[config.mk]
export PLATFORM = ihp-sg13g2
export DESIGN_NAME = imem_loader_flat
export DESIGN_NICKNAME = d
export VERILOG_FILES = /design/src/rtl/imem_loader_if.sv /design/src/rtl/imem_loader.sv /design/src/flat_wrapper.sv
export SDC_FILE = /design/constraint.sdc
export NUM_CORES = 1
export LEC_CHECK = 0
export ABC_AREA = 1
export BUFFER_PORTS_ARGS = -buffer_cell sg13g2_buf_2
export CAP_MARGIN = 20
export CORE_MARGIN = 25
export CORE_UTILIZATION = 55
export CTS_CLUSTER_SIZE = 7
export DETAILED_ROUTE_END_ITERATION = 8
export PLACE_DENSITY_LB_ADDON = 0.3
export SLEW_MARGIN = 20
export SYNTH_ARGS = -nofsm -noshare
export SYNTH_HDL_FRONTEND = slang
export SYNTH_SLANG_ARGS = --single-unit
[constraint.sdc]
create_clock -name clk -period 2.5 [get_ports clk]
set_input_delay 0.375 -clock clk [delete_from_list [all_inputs] [get_ports clk]]
set_output_delay 0.375 -clock clk [all_outputs]
set_load 0.01 [all_outputs]
[src/rtl/imem_loader_if.sv]
// Byte-stream and instruction-memory write port bundle for imem_loader.
// slave = loader side, master = byte source / memory side.
interface imem_loader_if #(
    parameter int ADDR_W = 32
);
    logic [7:0]        in_data;
    logic              in_valid;
    logic              in_ready;
    logic              we;
    logic [ADDR_W-1:0] waddr;
    logic [31:0]       wdata;

    modport master (
        output in_data, in_valid,
        input  in_ready, we, waddr, wdata
    );

    modport slave (
        input  in_data, in_valid,
        output in_ready, we, waddr, wdata
    );
endinterface

[src/rtl/imem_loader.sv]
// Instruction-memory programmer: count byte, big-endian words, one write per word.
// Optional trailing checksum byte enabled by defining IMEM_LOADER_CHECKSUM_EN.
module imem_loader #(
    parameter int DEPTH  = 64,
    parameter int ADDR_W = 32
) (
    input  logic          clk,
    input  logic          rst,
    input  logic          start,
    imem_loader_if.slave  bus,
    output logic          busy,
    output logic          done,
    output logic          err
);
    localparam int CW = $clog2(DEPTH + 1);

    typedef enum logic [2:0] {
        S_IDLE  = 3'd0,
        S_COUNT = 3'd1,
        S_DATA  = 3'd2,
`ifdef IMEM_LOADER_CHECKSUM_EN
        S_CHECK = 3'd3,
`endif
        S_DONE  = 3'd4
    } state_t;

    state_t      state, state_n;
    logic [CW-1:0] cnt;
    logic [CW-1:0] widx;
    logic [1:0]  bidx;
    logic [31:0] asm_q;
    logic        acc;
    logic        n_bad;
    logic        last_word;
    logic [31:0] word_n;
`ifdef IMEM_LOADER_CHECKSUM_EN
    logic [7:0]  sum;
`endif

    assign acc       = bus.in_valid && bus.in_ready;
    assign n_bad     = (bus.in_data == 8'd0) ||
                       (32'(bus.in_data) > 32'(DEPTH));
    assign last_word = (bidx == 2'd3) && (widx == cnt - CW'(1));
    assign word_n    = {asm_q[23:0], bus.in_data};

    // State register.
    always_ff @(posedge clk or posedge rst) begin
        if (rst) state <= S_IDLE;
        else     state <= state_n;
    end

    // Next-state logic and state-decoded status outputs.
    always_comb begin
        state_n      = state;
        busy         = 1'b1;
        done         = 1'b0;
        bus.in_ready = 1'b0;
        unique case (state)
            S_IDLE: begin
                busy = 1'b0;
                if (start) state_n = S_COUNT;
            end
            S_COUNT: begin
                bus.in_ready = 1'b1;
                if (acc) state_n = n_bad ? S_DONE : S_DATA;
            end
            S_DATA: begin
                bus.in_ready = 1'b1;
                if (acc && last_word) begin
`ifdef IMEM_LOADER_CHECKSUM_EN
                    state_n = S_CHECK;
`else
                    state_n = S_DONE;
`endif
                end
            end
`ifdef IMEM_LOADER_CHECKSUM_EN
            S_CHECK: begin
                bus.in_ready = 1'b1;
                if (acc) state_n = S_DONE;
            end
`endif
            S_DONE: begin
                done    = 1'b1;
                state_n = S_IDLE;
            end
            default: state_n = S_IDLE;
        endcase
    end

    // Datapath: counters, word assembly, registered write port, error flag.
    always_ff @(posedge clk or posedge rst) begin
        if (rst) begin
            cnt       <= '0;
            widx      <= '0;
            bidx      <= '0;
            asm_q     <= '0;
            err       <= 1'b0;
            bus.we    <= 1'b0;
            bus.waddr <= '0;
            bus.wdata <= '0;
`ifdef IMEM_LOADER_CHECKSUM_EN
            sum       <= '0;
`endif
        end else begin
            bus.we <= 1'b0;
            unique case (state)
                S_IDLE: begin
                    if (start) begin
                        err   <= 1'b0;
                        widx  <= '0;
                        bidx  <= '0;
                        asm_q <= '0;
`ifdef IMEM_LOADER_CHECKSUM_EN
                        sum   <= '0;
`endif
                    end
                end
                S_COUNT: begin
                    if (acc) begin
                        if (n_bad) err <= 1'b1;
                        else       cnt <= CW'(bus.in_data);
`ifdef IMEM_LOADER_CHECKSUM_EN
                        sum <= bus.in_data;
`endif
                    end
                end
                S_DATA: begin
                    if (acc) begin
                        asm_q <= word_n;
`ifdef IMEM_LOADER_CHECKSUM_EN
                        sum   <= sum + bus.in_data;
`endif
                        if (bidx == 2'd3) begin
                            bus.we    <= 1'b1;
                            bus.waddr <= ADDR_W'({widx, 2'b00});
                            bus.wdata <= word_n;
                            widx      <= widx + CW'(1);
                            bidx      <= '0;
                        end else begin
                            bidx <= bidx + 2'd1;
                        end
                    end
                end
`ifdef IMEM_LOADER_CHECKSUM_EN
                S_CHECK: begin
                    if (acc && ((sum + bus.in_data) != 8'd0)) err <= 1'b1;
                end
`endif
                default: ;
            endcase
        end
    end
endmodule

[src/flat_wrapper.sv]
// flat-port wrapper written by rule: the top's interface ports become plain ports
module imem_loader_flat 
#(
    parameter int DEPTH  = 64,
    parameter int ADDR_W = 32
)
  (clk, rst, start, busy, done, err, bus_in_data, bus_in_valid, bus_in_ready, bus_we, bus_waddr, bus_wdata);
  imem_loader_if #(.ADDR_W(ADDR_W)) bus_i ();
  input  logic clk;
  input  logic rst;
  input  logic start;
  output logic busy;
  output logic done;
  output logic err;
  input wire logic [$bits(bus_i.in_data)-1:0] bus_in_data;
  input wire logic [$bits(bus_i.in_valid)-1:0] bus_in_valid;
  output wire logic [$bits(bus_i.in_ready)-1:0] bus_in_ready;
  output wire logic [$bits(bus_i.we)-1:0] bus_we;
  output wire logic [$bits(bus_i.waddr)-1:0] bus_waddr;
  output wire logic [$bits(bus_i.wdata)-1:0] bus_wdata;
  assign bus_i.in_data = bus_in_data;
  assign bus_i.in_valid = bus_in_valid;
  assign bus_in_ready = bus_i.in_ready;
  assign bus_we = bus_i.we;
  assign bus_waddr = bus_i.waddr;
  assign bus_wdata = bus_i.wdata;
  imem_loader #(.DEPTH(DEPTH), .ADDR_W(ADDR_W)) u_core (.clk(clk), .rst(rst), .start(start), .bus(bus_i), .busy(busy), .done(done), .err(err));
endmodule
Yosys cells after proc, flatten, opt, wreduce, memory -nomap -nowiden

Cells that the tools add are included.

Add/sub/neg operators: 3
Magnitude comparators: 1
Eq/ne operators: 11
Multiplexer cells: 26
Bitwise gates (word level): 1
Reductions and logical operators: 15

Operators by type and width:

| kind                  | number |
|---|---|
| $mux W24              | 2 |
| $pmux W24 S2          | 1 |
| $mux W7               | 3 |
| $pmux W7 S2           | 1 |
| $mux W3               | 4 |
| $reduce_and A3 Y1     | 4 |
| $ne A2 B1 Y1 const B  | 5 |
| $mux W1               | 9 |
| $pmux W3 S3           | 1 |
| $gt A8 B7 Y1 const B  | 1 |
| $logic_not A8 Y1      | 1 |
| $reduce_and A4 Y1     | 2 |
| $add A7 B1 Y7 const B | 1 |
| $eq A7 B7 Y1          | 1 |
| $sub A7 B1 Y7 const B | 1 |
| $mux W2               | 3 |
| $pmux W2 S2           | 1 |
| $reduce_bool A2 Y1    | 2 |
| $eq A3 B1 Y1 const B  | 1 |
| $eq A3 B2 Y1 const B  | 1 |
| $eq A3 B3 Y1 const B  | 1 |
| $logic_and A1 B1 Y1   | 3 |
| $logic_not A3 Y1      | 1 |
| $add A2 B1 Y2 const B | 1 |
| other kinds (6)       | 6 |

Register bits after elaboration: 84
Input port bits: 12
Output and inout bits: 69

Logic depth before layout (Yosys ltp)

Gate-level depths: netlist (run 1).

Word-level depth: 7
Depth in mapped cells: 11

Least setup slack after synthesis (run 1)

OpenSTA, ideal clock, no wires.

Kind: input to register
Start: in bus_in_data[2]
End: reg u_core.cnt[0]
Arrival: 1061 ps
Setup slack: 1312 ps
Stages on the path: 8
Buffers on the path: 1
Path through: nor2_1 nand3_1 o21ai_1 nand3b_1 nor2_2 nand2_2 buf_4 o21ai_1

Word-level cells in the longest chain between the ends: 4
Elaborated cells on any way between the ends: 5
Classes of those cells: 1 x order compare; 1 x bitwise; 3 x reduce/logical

Ends and longest elaborated chain:

| what                                             | RTL line                             | source |
|---|---|---|
| from (decl)                                      | flat_wrapper.sv:15                   | `input wire logic [$bits(bus_i.in_data)-1:0] bus_in_data;` |
| $gt A8 B7 Y1 or $logic_not A8 Y1 (tied branches) | imem_loader.sv:42, imem_loader.sv:41 |  |
| $logic_or A1 B1 Y1 *                             | imem_loader.sv:41                    | `assign n_bad = (bus.in_data == 8'd0) \|\|` |
| $not A1 Y1 (no line) *                           | n/a                                  |  |
| $reduce_and A3 Y1 (no line) *                    | n/a                                  |  |
| to (signal assigned)                             | imem_loader.sv:122                   | `else cnt <= CW'(bus.in_data);` |
| to (decl)                                        | imem_loader.sv:28                    | `logic [CW-1:0] cnt;` |

Every way passes the cells marked *; elsewhere a longest branch is shown, timed or not.
A chain may end at the register's enable or synchronous reset.

Final worst setup path (run 1)

Start: reg u_core.state[0]
End: reg u_core.bus.wdata[16] (netlist name)

Word-level cells in the longest chain between the ends: 5
Elaborated cells on any way between the ends: 6
Classes of those cells: 2 x eq/ne; 1 x mux; 3 x reduce/logical

Ends and longest elaborated chain:

| what                                         | RTL line                              | source |
|---|---|---|
| from (decl)                                  | imem_loader.sv:27                     | `state_t state, state_n;` |
| from (signal assigned)                       | imem_loader.sv:49                     | `else state <= state_n;` |
| $eq A3 B1 Y1 or $eq A3 B2 Y1 (tied branches) | imem_loader.sv:58, imem_loader.sv:107 |  |
| $reduce_or A2 Y1 (no line)                   | n/a                                   |  |
| $mux W1                                      | imem_loader.sv:58                     | `unique case (state)` |
| $logic_and A1 B1 Y1                          | imem_loader.sv:40                     | `assign acc = bus.in_valid && bus.in_ready;` |
| $reduce_and A3 Y1 (no line) *                | n/a                                   |  |

Marks and branches as above.

==> flow_metrics.tcl, run 1 <==
set metrics [dict create \
    die_x_um 161 \
    drc 0 \
    cellPowerDensity_mw_per_mm2 493 \
    grt_pass1_wl_um 19300 \
    cts_setup_buffers 0 \
    synth_area_mm2 0.00682 \
    p_comb_share_pct 18.7 \
    gp_congestion 0.569 \
    worst_ir_drop_vdd_mv 4.26 \
    place_ws_ns 0.885 \
    core-area_mm2 0.0122 \
    maxSlewViolCount 0 \
    setup_viol 0 \
    die_h_um 161 \
    pwr-share-seq_pct 59.7 \
    drive_gt1_share_pct 16.9 \
    antenna_found_initial 0 \
    worstMarginPinSlew_ns 0.287 \
    p_int_w 0.00298 \
    switching_share_pct 23.3 \
    vias 2839 \
    cts_buffer_depth 2 \
    rsz0062_at_grt "false" \
    rrSetupSlack_ns 0.98 \
    hold_path_class "primary input to flip-flop" \
    routed_wl_um 12100 \
    period_share_pct 60.9 \
    num_io_pins 81 \
    holdPathStages 2 \
    ctsHoldBuffers 0 \
    p_leak_nw 306 \
    dp_hpwl_um 9750 \
    violations "max-fanout violations" \
    fin_crit_ns 1.52 \
    critPathRequiredTime_ns 2.70 \
    fmax_mhz 657 \
    wl_per_cell_um 23.2 \
    cp-end-kind "flip-flop" \
    grt_max_degree 17 \
    fin_ws_ns 0.977 \
    cap_violations 0 \
    gr-total-overflow 0 \
    cts_tree "built" \
    htreeDepth 4 \
    power_w 0.00389 \
    syn_area_per_cell_um2 16.3 \
    taps 0 \
    syn_inst 419 \
    numCtsBuffers 17 \
    detail-route-antenna-nets 0 \
    ctsResizeCount 0 \
    slew_headroom_pct 88.6 \
    rows 29 \
    path_max_fanout 8 \
    r2r_cells 8 \
    clk_pin_slew_ns 0.03 \
    worstSetupPathType "flip-flop to flip-flop" \
    ys_warn_count 1 \
    dr.first_iter.drc_count 173 \
    io_buffers 55 \
    drtPass1Iterations 4 \
    fillers 619 \
    multi_input_area_mm2 0.00211 \
    clock_tree.root_cell "buf_4" \
    worstPathArrival_ns 1.73 \
    final-seq-area_mm2 0.00412 \
    clock_latency_ns 0.34 \
    cts.sinks 84 \
    drv_fanout 1 \
    run_status "finished, violations left" \
    initial_core_util_pct 56.1 \
    die_area_mm2 0.0260 \
    grt_usage_pct 6.67 \
    fin_worst_skew_ns 0.00381 \
    grt_pass1_vias 2943 \
    switching_power_w 0.000905 \
    clkPwrFrac_pct 21.5 \
    nNetsFinal 522 \
    tns_ns 0 \
    synth.ff_latch_count 84 \
    area_growth_pct 15.7 \
    antenna_cells 0 \
    ys_seq_area_share_pct 60.3 \
    ys_types 26 \
    start_kind "flip-flop" \
    via_per_inst 5.46 \
    hold_violations 0 \
]
[power groups by stage]
stage / Sequential (W) / Combinational, W / Clock (W)
6_report: 0.00232 / 0.000728 / 0.000837
5_1_grt: 0.00235 / 0.000833 / 0.000919
4_1_cts: 0.00233 / 0.000738 / 0.000856
3_5_place_dp: 0.00234 / 0.000736 / 0
3_3_place_gp: 0.00234 / 0.000706 / 0
2_1_floorplan: 0.00235 / 0.000444 / 0
[sequential cells by signal, indices dropped and copies added (netlist names)]
name / flops
u_core.err: 1
u_core.bus.wdata: 32
u_core.bidx: 2
u_core.bus.waddr: 7
u_core.cnt: 7
u_core.bus.we: 1
u_core.asm_q: 24
u_core.state: 3
u_core.widx: 7
[logic make-up after synthesis]
group	synth area share, %
xor gates and xnor gates	0.851
and+or+nand+nor	17.9
buffers and inverters	8.67
DFF	60.3
muxes	2.13
AOI/OAI and AO/OA	10.0
other	0.106
[cell usage in the layout (no fill, tap or decap), drive strengths merged]
| master | n |
|---|---|
| a21oi | 38 |
| buf | 103 |
| nand2 | 74 |
| nor4 | 1 |
| tielo | 25 |
| mux2 | 8 |
| nand3 | 9 |
| nand2b | 1 |
| a22oi | 1 |
| and2 | 1 |
| o21ai | 36 |
| nand3b | 1 |
| dfrbpq | 84 |
| nor3 | 8 |
| xnor2 | 2 |
| nor2b | 1 |
| inv | 67 |
| nand4 | 1 |
| nor2 | 57 |
| xor2 | 2 |
[synthesized netlist by cell type (all sizes together)]
master   n  area (um^2)
dfrbpq  84         4120
nand3    9         81.6
nor2    57          439
mux2     8          145
buf     38          287
inv     55          305
nor3     8         87.1
nand3b   1         12.7
and2     1         9.07
nor2b    1         9.07
a22oi    1         10.8
nand2b   1         9.07
o21ai   36          327
nor4     1         10.9
xor2     2         29.0
tielo    1         7.26
xnor2    2         29.0
a21oi   38          345
nand4    1         10.9
nand2   74          552
[stage by stage]
step / hold WS [ns] / utilization, % / cells / area, um^2
final: 0.219 / 64.9 / 520 / 7890
after global routing: 0.196 / 64.9 / 520 / 7890
after CTS: 0.209 / 64.9 / 520 / 7890
after detailed placement: 0.282 / 61.1 / 491 / 7430
after global placement: 0.278 / 61.1 / 491 / 7430
after floorplan: 0.268 / - / 443 / 6990
[routing by layer]
metal / vias to the layer above / global-route usage (%) / routed length, um
Metal4: 0 / 0.139 / 235
Metal3: 33 / 10.3 / 5620
Metal2: 1264 / 17.1 / 6220
Metal1: 1542 / - / -
Metal5: - / 0 / 0
[layout make-up]
| type | instances | area share [%] |
|---|---|---|
| flip-flops and latches | 84 | 52.2 |
| multi-input cells | 241 | 26.7 |
| repair buffers | 86 | 9.18 |
| clock buffers | 17 | 4.97 |
| inverters | 55 | 3.86 |
| tie cells | 25 | 2.30 |
| clock inverters | 12 | 0.828 |
[worst max-delay path, cell delays in order (launching register included)]
cell      delay [ns]
dfrbpq_1        0.20
nor2_2          0.08
nand2_2         0.13
nor2_1          0.24
buf_1           0.20
buf_1           0.19
buf_1           0.19
nor2_1          0.07
a21oi_1         0.08
[worst paths after layout]
path	start	end
max	u_core.state[0]$_DFFE_PP0P_	u_core.bus.wdata[16]$_DFFE_PP0P_
min	bus_in_valid	u_core.state[0]$_DFFE_PP0P_
max reg2reg	u_core.state[0]$_DFFE_PP0P_	u_core.bus.wdata[16]$_DFFE_PP0P_
min reg2reg	u_core.asm_q[11]$_DFFE_PP0P_	u_core.asm_q[11]$_DFFE_PP0P_
max in group asynchronous	rst	u_core.asm_q[10]$_DFFE_PP0P_
min in group asynchronous	rst	u_core.bus.waddr[2]$_DFFE_PP0P_
Note: power is estimated with default switching activity, not from simulation.
==> run 2, diff against run 1 <==
--- a/config.mk
+++ b/config.mk
@@ -5,11 +5,11 @@
 export SDC_FILE = /design/constraint.sdc
 export NUM_CORES = 1
 export LEC_CHECK = 0
-export ABC_AREA = 1
+export ABC_AREA = 0
 export BUFFER_PORTS_ARGS = -buffer_cell sg13g2_buf_2
 export CAP_MARGIN = 20
 export CORE_MARGIN = 25
-export CORE_UTILIZATION = 55
+export CORE_UTILIZATION = 49
 export CTS_CLUSTER_SIZE = 7
 export DETAILED_ROUTE_END_ITERATION = 8
 export PLACE_DENSITY_LB_ADDON = 0.3
==> constraint.sdc (replaced) <==
create_clock -name clk -period 1.29 [get_ports clk]
set_input_delay 0.1935 -clock clk [delete_from_list [all_inputs] [get_ports clk]]
set_output_delay 0.1935 -clock clk [all_outputs]
set_load 0.01 [all_outputs]
==> flow_metrics.tcl, run 2 <==
set metrics [dict create \
    largest-register "u_core.bus.wdata" \
    worstReg2RegStart "u_core.cnt[2]$_DFFE_PP0P_" \
    clk_pin_slew_ns 0.03 \
    tns_ns 0 \
    ys_types 33 \
    path_cells "or4_1 -> nor4_1 -> nor4_1 -> a221oi_1 -> buf_2 -> a21o_1" \
    cts.sinks 84 \
    ys_seq_area_share_pct 60.5 \
    wl_metal2_um 6130 \
    antenna_cells 0 \
    cpPeakStageDelay_ns 0.23 \
    violations "max-fanout violations" \
    nNetsFinal 439 \
    drtPass1Iterations 4 \
    p_int_w 0.00613 \
    largest_reg_flops 32 \
    vias 2522 \
    wl_per_cell_um 27.3 \
    yosys.area_share.simple_pct 8.97 \
    drc 0 \
    p_comb_share_pct 16.4 \
    dpl.cell_count 406 \
    top_layer "Metal4" \
    run_status "finished, violations left" \
    p_leak_nw 385 \
    die_x_um 168 \
    routed_wl_um 11900 \
    cap_violations 0 \
    synth.area.top_cells "dfrbpq_1 61%, mux2_1 13%, a22oi_1 3.8%" \
    slew_headroom_pct 90.9 \
    path_max_fanout 6 \
    synth_comb_area_leader "multiplexers" \
    wl_metal3_um 5630 \
    period_share_pct 92.2 \
    dr.first_iter.drc_count 115 \
    detail-route-antenna-nets 0 \
    wl_metal4_um 158 \
    fin_crit_ns 1.19 \
    final_common_cell "dfrbpq_1" \
    yosys_most_used_dff "dfrbpq_1" \
    drive_gt1_share_pct 21.5 \
    ctsHoldBuffers 0 \
    grt_usage_pct 5.90 \
    htreeDepth 4 \
    die_h_um 168 \
    gr-total-overflow 0 \
    synthMuxAreaShare_pct 13.3 \
    gp_congestion 0.537 \
    slowest_stage "dfrbpq_1" \
    critPathRequiredTime_ns 1.51 \
    pwr-share-seq_pct 62.3 \
    fmax_mhz 841 \
    cp-end-kind "flip-flop" \
    cp_common_cell "nor4_1" \
    worstSetupPathType "flip-flop to flip-flop" \
    io_buffers 55 \
    synthTopCellsByCount "84 x dfrbpq_1, 50 x mux2_1, 29 x buf_1" \
    via_per_inst 5.77 \
    clock_latency_ns 0.33 \
    synth_area_mm2 0.00680 \
    hold_start "bus_in_data[3]" \
    worstMarginPinSlew_ns 0.227 \
    switching_share_pct 19.5 \
    maxSlewViolCount 0 \
    worstPathArrival_ns 1.41 \
    cts_buffer_depth 2 \
    reg_top3 "u_core.bus.wdata: 32 flops, u_core.asm_q: 24 flops" \
    worst_ir_drop_vdd_mv 8.74 \
    final-seq-area_mm2 0.00412 \
    cts_tree "built" \
    synth_most_common_cell "dfrbpq_1" \
    yosys.area_share.xor_xnor_pct 1.92 \
    syn_inst 321 \
    synth_compound_area_share_pct 7.03 \
    rows 30 \
    antenna_found_initial 0 \
    core-area_mm2 0.0133 \
    instances_no_fill 437 \
    fin_util_pct 59.8 \
    grt_pass1_wl_um 18500 \
    clock_tree.root_cell "buf_4" \
    setup_viol 0 \
    taps 0 \
    numCtsBuffers 17 \
    start_kind "flip-flop" \
    grt_pass1_vias 2685 \
    area_growth_pct 16.8 \
    critical_path.startpoint "u_core.cnt[2]$_DFFE_PP0P_" \
    syn_area_per_cell_um2 21.2 \
    initial_core_util_pct 51.2 \
    hold_path_class "primary input to flip-flop" \
    fin_worst_skew_ns 0.00318 \
    fillers 669 \
    hold_violations 0 \
    dp_hpwl_um 9220 \
    drv_fanout 1 \
    switching_power_w 0.00149 \
    num_io_pins 81 \
    multi_input_area_mm2 0.00214 \
    grt_max_degree 17 \
    cellPowerDensity_mw_per_mm2 959 \
    clkPwrFrac_pct 21.4 \
    yosys.area.top_type "dfrbpq_1" \
    ys_warn_count 1 \
    synth.ff_latch_count 84 \
    final_cell_mix "83 x dfrbpq_1, 64 x buf_2, 50 x mux2_1" \
    synth_top_area_share_pct 60.5 \
    die_area_mm2 0.0282 \
    rsz0062_at_grt "false" \
]
==> run 2: cell types whose count changed after synthesis, moves of 6 or more <==
cell,previous run,this run
buf_1,35,29
o21ai_1,36,11
inv_1,52,28
a22oi_1,1,24
mux2_1,8,50
nor2_2,7,1
nor2_1,50,16
a21oi_1,38,4
buf_8,0,7
nor4_1,1,8
nand2_1,70,8
xor2_1,2,8
==> run 2: kinds of logic (layout without fill, tap and decap cells) <==
| kind of cell | after synthesis | count (layout) |
|---|---|---|
| DFF | 84 | 84 |
| buffers and inverters | 66 | 158 |
| xor gates and xnor gates | 9 | 9 |
| other | 1 | 25 |
| AOI/OAI and AO/OA | 45 | 45 |
| and+or+nand+nor | 66 | 66 |
| muxes | 50 | 50 |
==> run 2: power groups by stage <==
stage	combinational [W]	clock, W	sequential [W]
6_report	0.00125	0.00163	0.00474
5_1_grt	0.00139	0.00177	0.00482
4_1_cts	0.00129	0.00166	0.00476
3_5_place_dp	0.00129	0	0.00478
3_3_place_gp	0.00126	0	0.00478
2_1_floorplan	0.000606	0	0.00483
==> run 2: what timing repair did <==
item | 4_1_cts | 5_1_grt
gates resized for setup | 0 | 5
setup buffers | 0 | 2
setup endpoints to repair | 0 | 3
==> run 2: layout make-up <==
class                           count  share of cell area, %
Timing Repair Buffer              101                   11.3
Inverter                           28                   1.94
Sequential cell                    84                   51.8
Clock inverter                     12                  0.822
Clock buffer                       17                   4.93
Tie cell                           25                   2.28
Multi-Input combinational cell    170                   26.9
==> run 2: final timing paths <==
path                                                    end  slack, ns  cells after the start
setup / recovery                u_core.state[2]$_DFFE_PP0P_       0.10                      6
hold / removal                    u_core.cnt[3]$_DFFE_PP0P_       0.08                      2
setup reg to reg                u_core.state[2]$_DFFE_PP0P_       0.10                      6
hold reg to reg                      u_core.err$_DFFE_PP0P_       0.29                      2
max in group asynchronous  u_core.bus.wdata[19]$_DFFE_PP0P_       0.73                      4
min in group asynchronous   u_core.bus.waddr[6]$_DFFE_PP0P_       0.13                      2
==> run 2: per-layer routing <==
metal	vias to the layer above	track usage (%)
Metal5	-	0
Metal3	28	9.70
Metal2	1150	14.4
Metal4	0	0
Metal1	1344	-
==> run 2: metrics by stage <==
step | setup slack, ns | hold WS, ns | area, um^2 | total power (W)
after floorplan | 0.157 | 0.279 | 6980 | 0.00543
after global placement | 0.0741 | 0.288 | 7450 | 0.00604
after detailed placement | 0.0426 | 0.288 | 7450 | 0.00607
after CTS | 0.0674 | 0.0670 | 7910 | 0.00771
after global routing | 0.0245 | 0.0570 | 7940 | 0.00798
final | 0.100 | 0.0786 | 7940 | 0.00762
==> run 2: critical path: cells and delay by family (launching register included) <==
family,cells,cell delay (ns)
AND/OR/NAND/NOR,3,0.47
AO/OA/AOI/OAI,2,0.25
flip-flops,1,0.23
buffers and inverters,1,0.12
==> run 3, diff against run 2 <==
--- a/config.mk
+++ b/config.mk
@@ -9,7 +9,7 @@
 export BUFFER_PORTS_ARGS = -buffer_cell sg13g2_buf_2
 export CAP_MARGIN = 20
 export CORE_MARGIN = 25
-export CORE_UTILIZATION = 49
+export CORE_UTILIZATION = 59
 export CTS_CLUSTER_SIZE = 7
 export DETAILED_ROUTE_END_ITERATION = 8
 export PLACE_DENSITY_LB_ADDON = 0.3
==> constraint.sdc (replaced) <==
create_clock -name clk -period 1.4 [get_ports clk]
set_input_delay 0.21 -clock clk [delete_from_list [all_inputs] [get_ports clk]]
set_output_delay 0.21 -clock clk [all_outputs]
set_load 0.01 [all_outputs]
==> flow_metrics.tcl, run 3 (synthesis results as in run 2) <==
set metrics [dict create \
    largest-register "u_core.bus.wdata" \
    tns_ns 0 \
    fin_util_pct 69.1 \
    maxSlewViolCount 0 \
    cp_common_cell "nor4_1" \
    wl_metal4_um 124 \
    die_h_um 157 \
    cellPowerDensity_mw_per_mm2 902 \
    hold_path_class "primary input to flip-flop" \
    htreeDepth 4 \
    drc 0 \
    die_x_um 157 \
    run_status "finished, violations left" \
    nNetsFinal 425 \
    ctsHoldBuffers 0 \
    clk_pin_slew_ns 0.04 \
    critPathRequiredTime_ns 1.62 \
    cts.sinks 84 \
    cts_tree "built" \
    violations "max-fanout violations" \
    reg_top3 "u_core.bus.wdata: 32 flops, u_core.asm_q: 24 flops" \
    hold_violations 0 \
    area_growth_pct 14.5 \
    wl_metal2_um 6130 \
    drv_fanout 1 \
    cts_setup_buffers 0 \
    numCtsBuffers 17 \
    rsz0062_at_grt "false" \
    cap_violations 0 \
    critPathTopFamily "simple AND/OR/NAND/NOR gates" \
    clock_latency_ns 0.33 \
    r2r_cells 5 \
    gr-total-overflow 0 \
    worstSetupPathType "flip-flop to flip-flop" \
    grt_pass1_vias 2658 \
    antenna_found_initial 0 \
    initial_core_util_pct 60.3 \
    num_io_pins 81 \
    vias 2517 \
    dr.first_iter.drc_count 157 \
    drive_gt1_share_pct 19.6 \
    grt_usage_pct 6.89 \
    cp.depth 5 \
    worst_ir_drop_vdd_mv 7.02 \
    taps 0 \
    crit_buf_inv 0 \
    cpPeakStageDelay_ns 0.28 \
    rows 28 \
    holdPathStages 3 \
    slew_headroom_pct 87.5 \
    final_common_cell "dfrbpq_1" \
    grt_pass1_wl_um 18600 \
    path_cells "nor4_1 -> and4_1 -> nor4_1 -> a221oi_1 -> a21o_1" \
    clock_tree.root_cell "buf_4" \
    fin_crit_ns 1.26 \
    ctsResizeCount 0 \
    p_leak_nw 266 \
    detail-route-antenna-nets 0 \
    worstMarginPinSlew_ns 0.314 \
    gp_congestion 0.557 \
    final_cell_mix "84 x dfrbpq_1, 59 x buf_2, 50 x mux2_1" \
    cts_buffer_depth 2 \
    fillers 528 \
    grt_max_degree 17 \
    wl_per_cell_um 28.4 \
    wl_metal3_um 5760 \
    antenna_cells 0 \
    core-area_mm2 0.0113 \
    start_kind "flip-flop" \
    dp_hpwl_um 9440 \
    fmax_mhz 795 \
    routed_wl_um 12000 \
    fin_worst_skew_ns 0.00412 \
    io_buffers 55 \
    worstPathArrival_ns 1.48 \
    slowest_stage "nor4_1" \
    largest_reg_flops 32 \
    drtPass1Iterations 4 \
    cp-end-kind "flip-flop" \
    via_per_inst 5.95 \
    setup_viol 0 \
    die_area_mm2 0.0248 \
    path_max_fanout 7 \
    period_share_pct 89.8 \
]
==> run 3: cell count changes in the layout (fill, tap and decap cells not counted), sizes merged <==
cell	change
buf	-14
==> run 3: per-layer routing <==
layer	global-route usage, %	part of all wire, %	vias up
Metal3	11.4	48	23
Metal1	-	-	1321
Metal4	0.151	1.0	2
Metal5	0	0.050	-
Metal2	16.5	51	1171
==> run 3: final cells by class <==
cell class	instances	area [um^2]	area share, %
Sequential cell	84	4120	52.8
Multi-Input combinational cell	170	2130	27.3
Timing Repair Buffer	87	755	9.69
Clock buffer	17	392	5.03
Tie cell	25	181	2.33
Inverter	28	154	1.98
Clock inverter	12	65.3	0.839
==> run 3: worst register-to-register path: cells and delay by family (launching register included) <==
| kind | cells | stage delay (ns) |
|---|---|---|
| simple gates | 3 | 0.55 |
| compound gates | 2 | 0.34 |
| flops | 1 | 0.25 |
==> run 3: per-stage QoR <==
stage | std cells | setup slack [ns] | cell area [um^2] | hold slack, ns | power, W
2_1_floorplan | 345 | 0.250 | 6980 | 0.279 | 0.00501
3_3_place_gp | 394 | 0.0914 | 7330 | 0.288 | 0.00555
3_5_place_dp | 394 | 0.0742 | 7330 | 0.296 | 0.00559
4_1_cts | 423 | 0.145 | 7790 | 0.0842 | 0.00710
5_1_grt | 423 | 0.0225 | 7790 | 0.0703 | 0.00734
6_report | 423 | 0.142 | 7790 | 0.0928 | 0.00703
==> run 3: final timing paths <==
check,endpoint,from,slack (ns)
max reg2reg,u_core.state[2]$_DFFE_PP0P_,u_core.cnt[1]$_DFFE_PP0P_,0.14
min reg2reg,u_core.asm_q[23]$_DFFE_PP0P_,u_core.asm_q[23]$_DFFE_PP0P_,0.31
min,u_core.asm_q[3]$_DFFE_PP0P_,bus_in_data[3],0.09
min in group asynchronous,u_core.asm_q[0]$_DFFE_PP0P_,rst,0.12
max,u_core.state[2]$_DFFE_PP0P_,u_core.cnt[1]$_DFFE_PP0P_,0.14
max in group asynchronous,u_core.cnt[1]$_DFFE_PP0P_,rst,0.76
==> run 3: report_power, final <==
| group | switching (W) | internal [W] | total, W |
|---|---|---|---|
| sequential | 0.000273 | 0.00411 | 0.00439 |
| clock | 0.000616 | 0.000887 | 0.00150 |
| combinational | 0.000496 | 0.000641 | 0.00114 |
| total | 0.00139 | 0.00564 | 0.00703 |
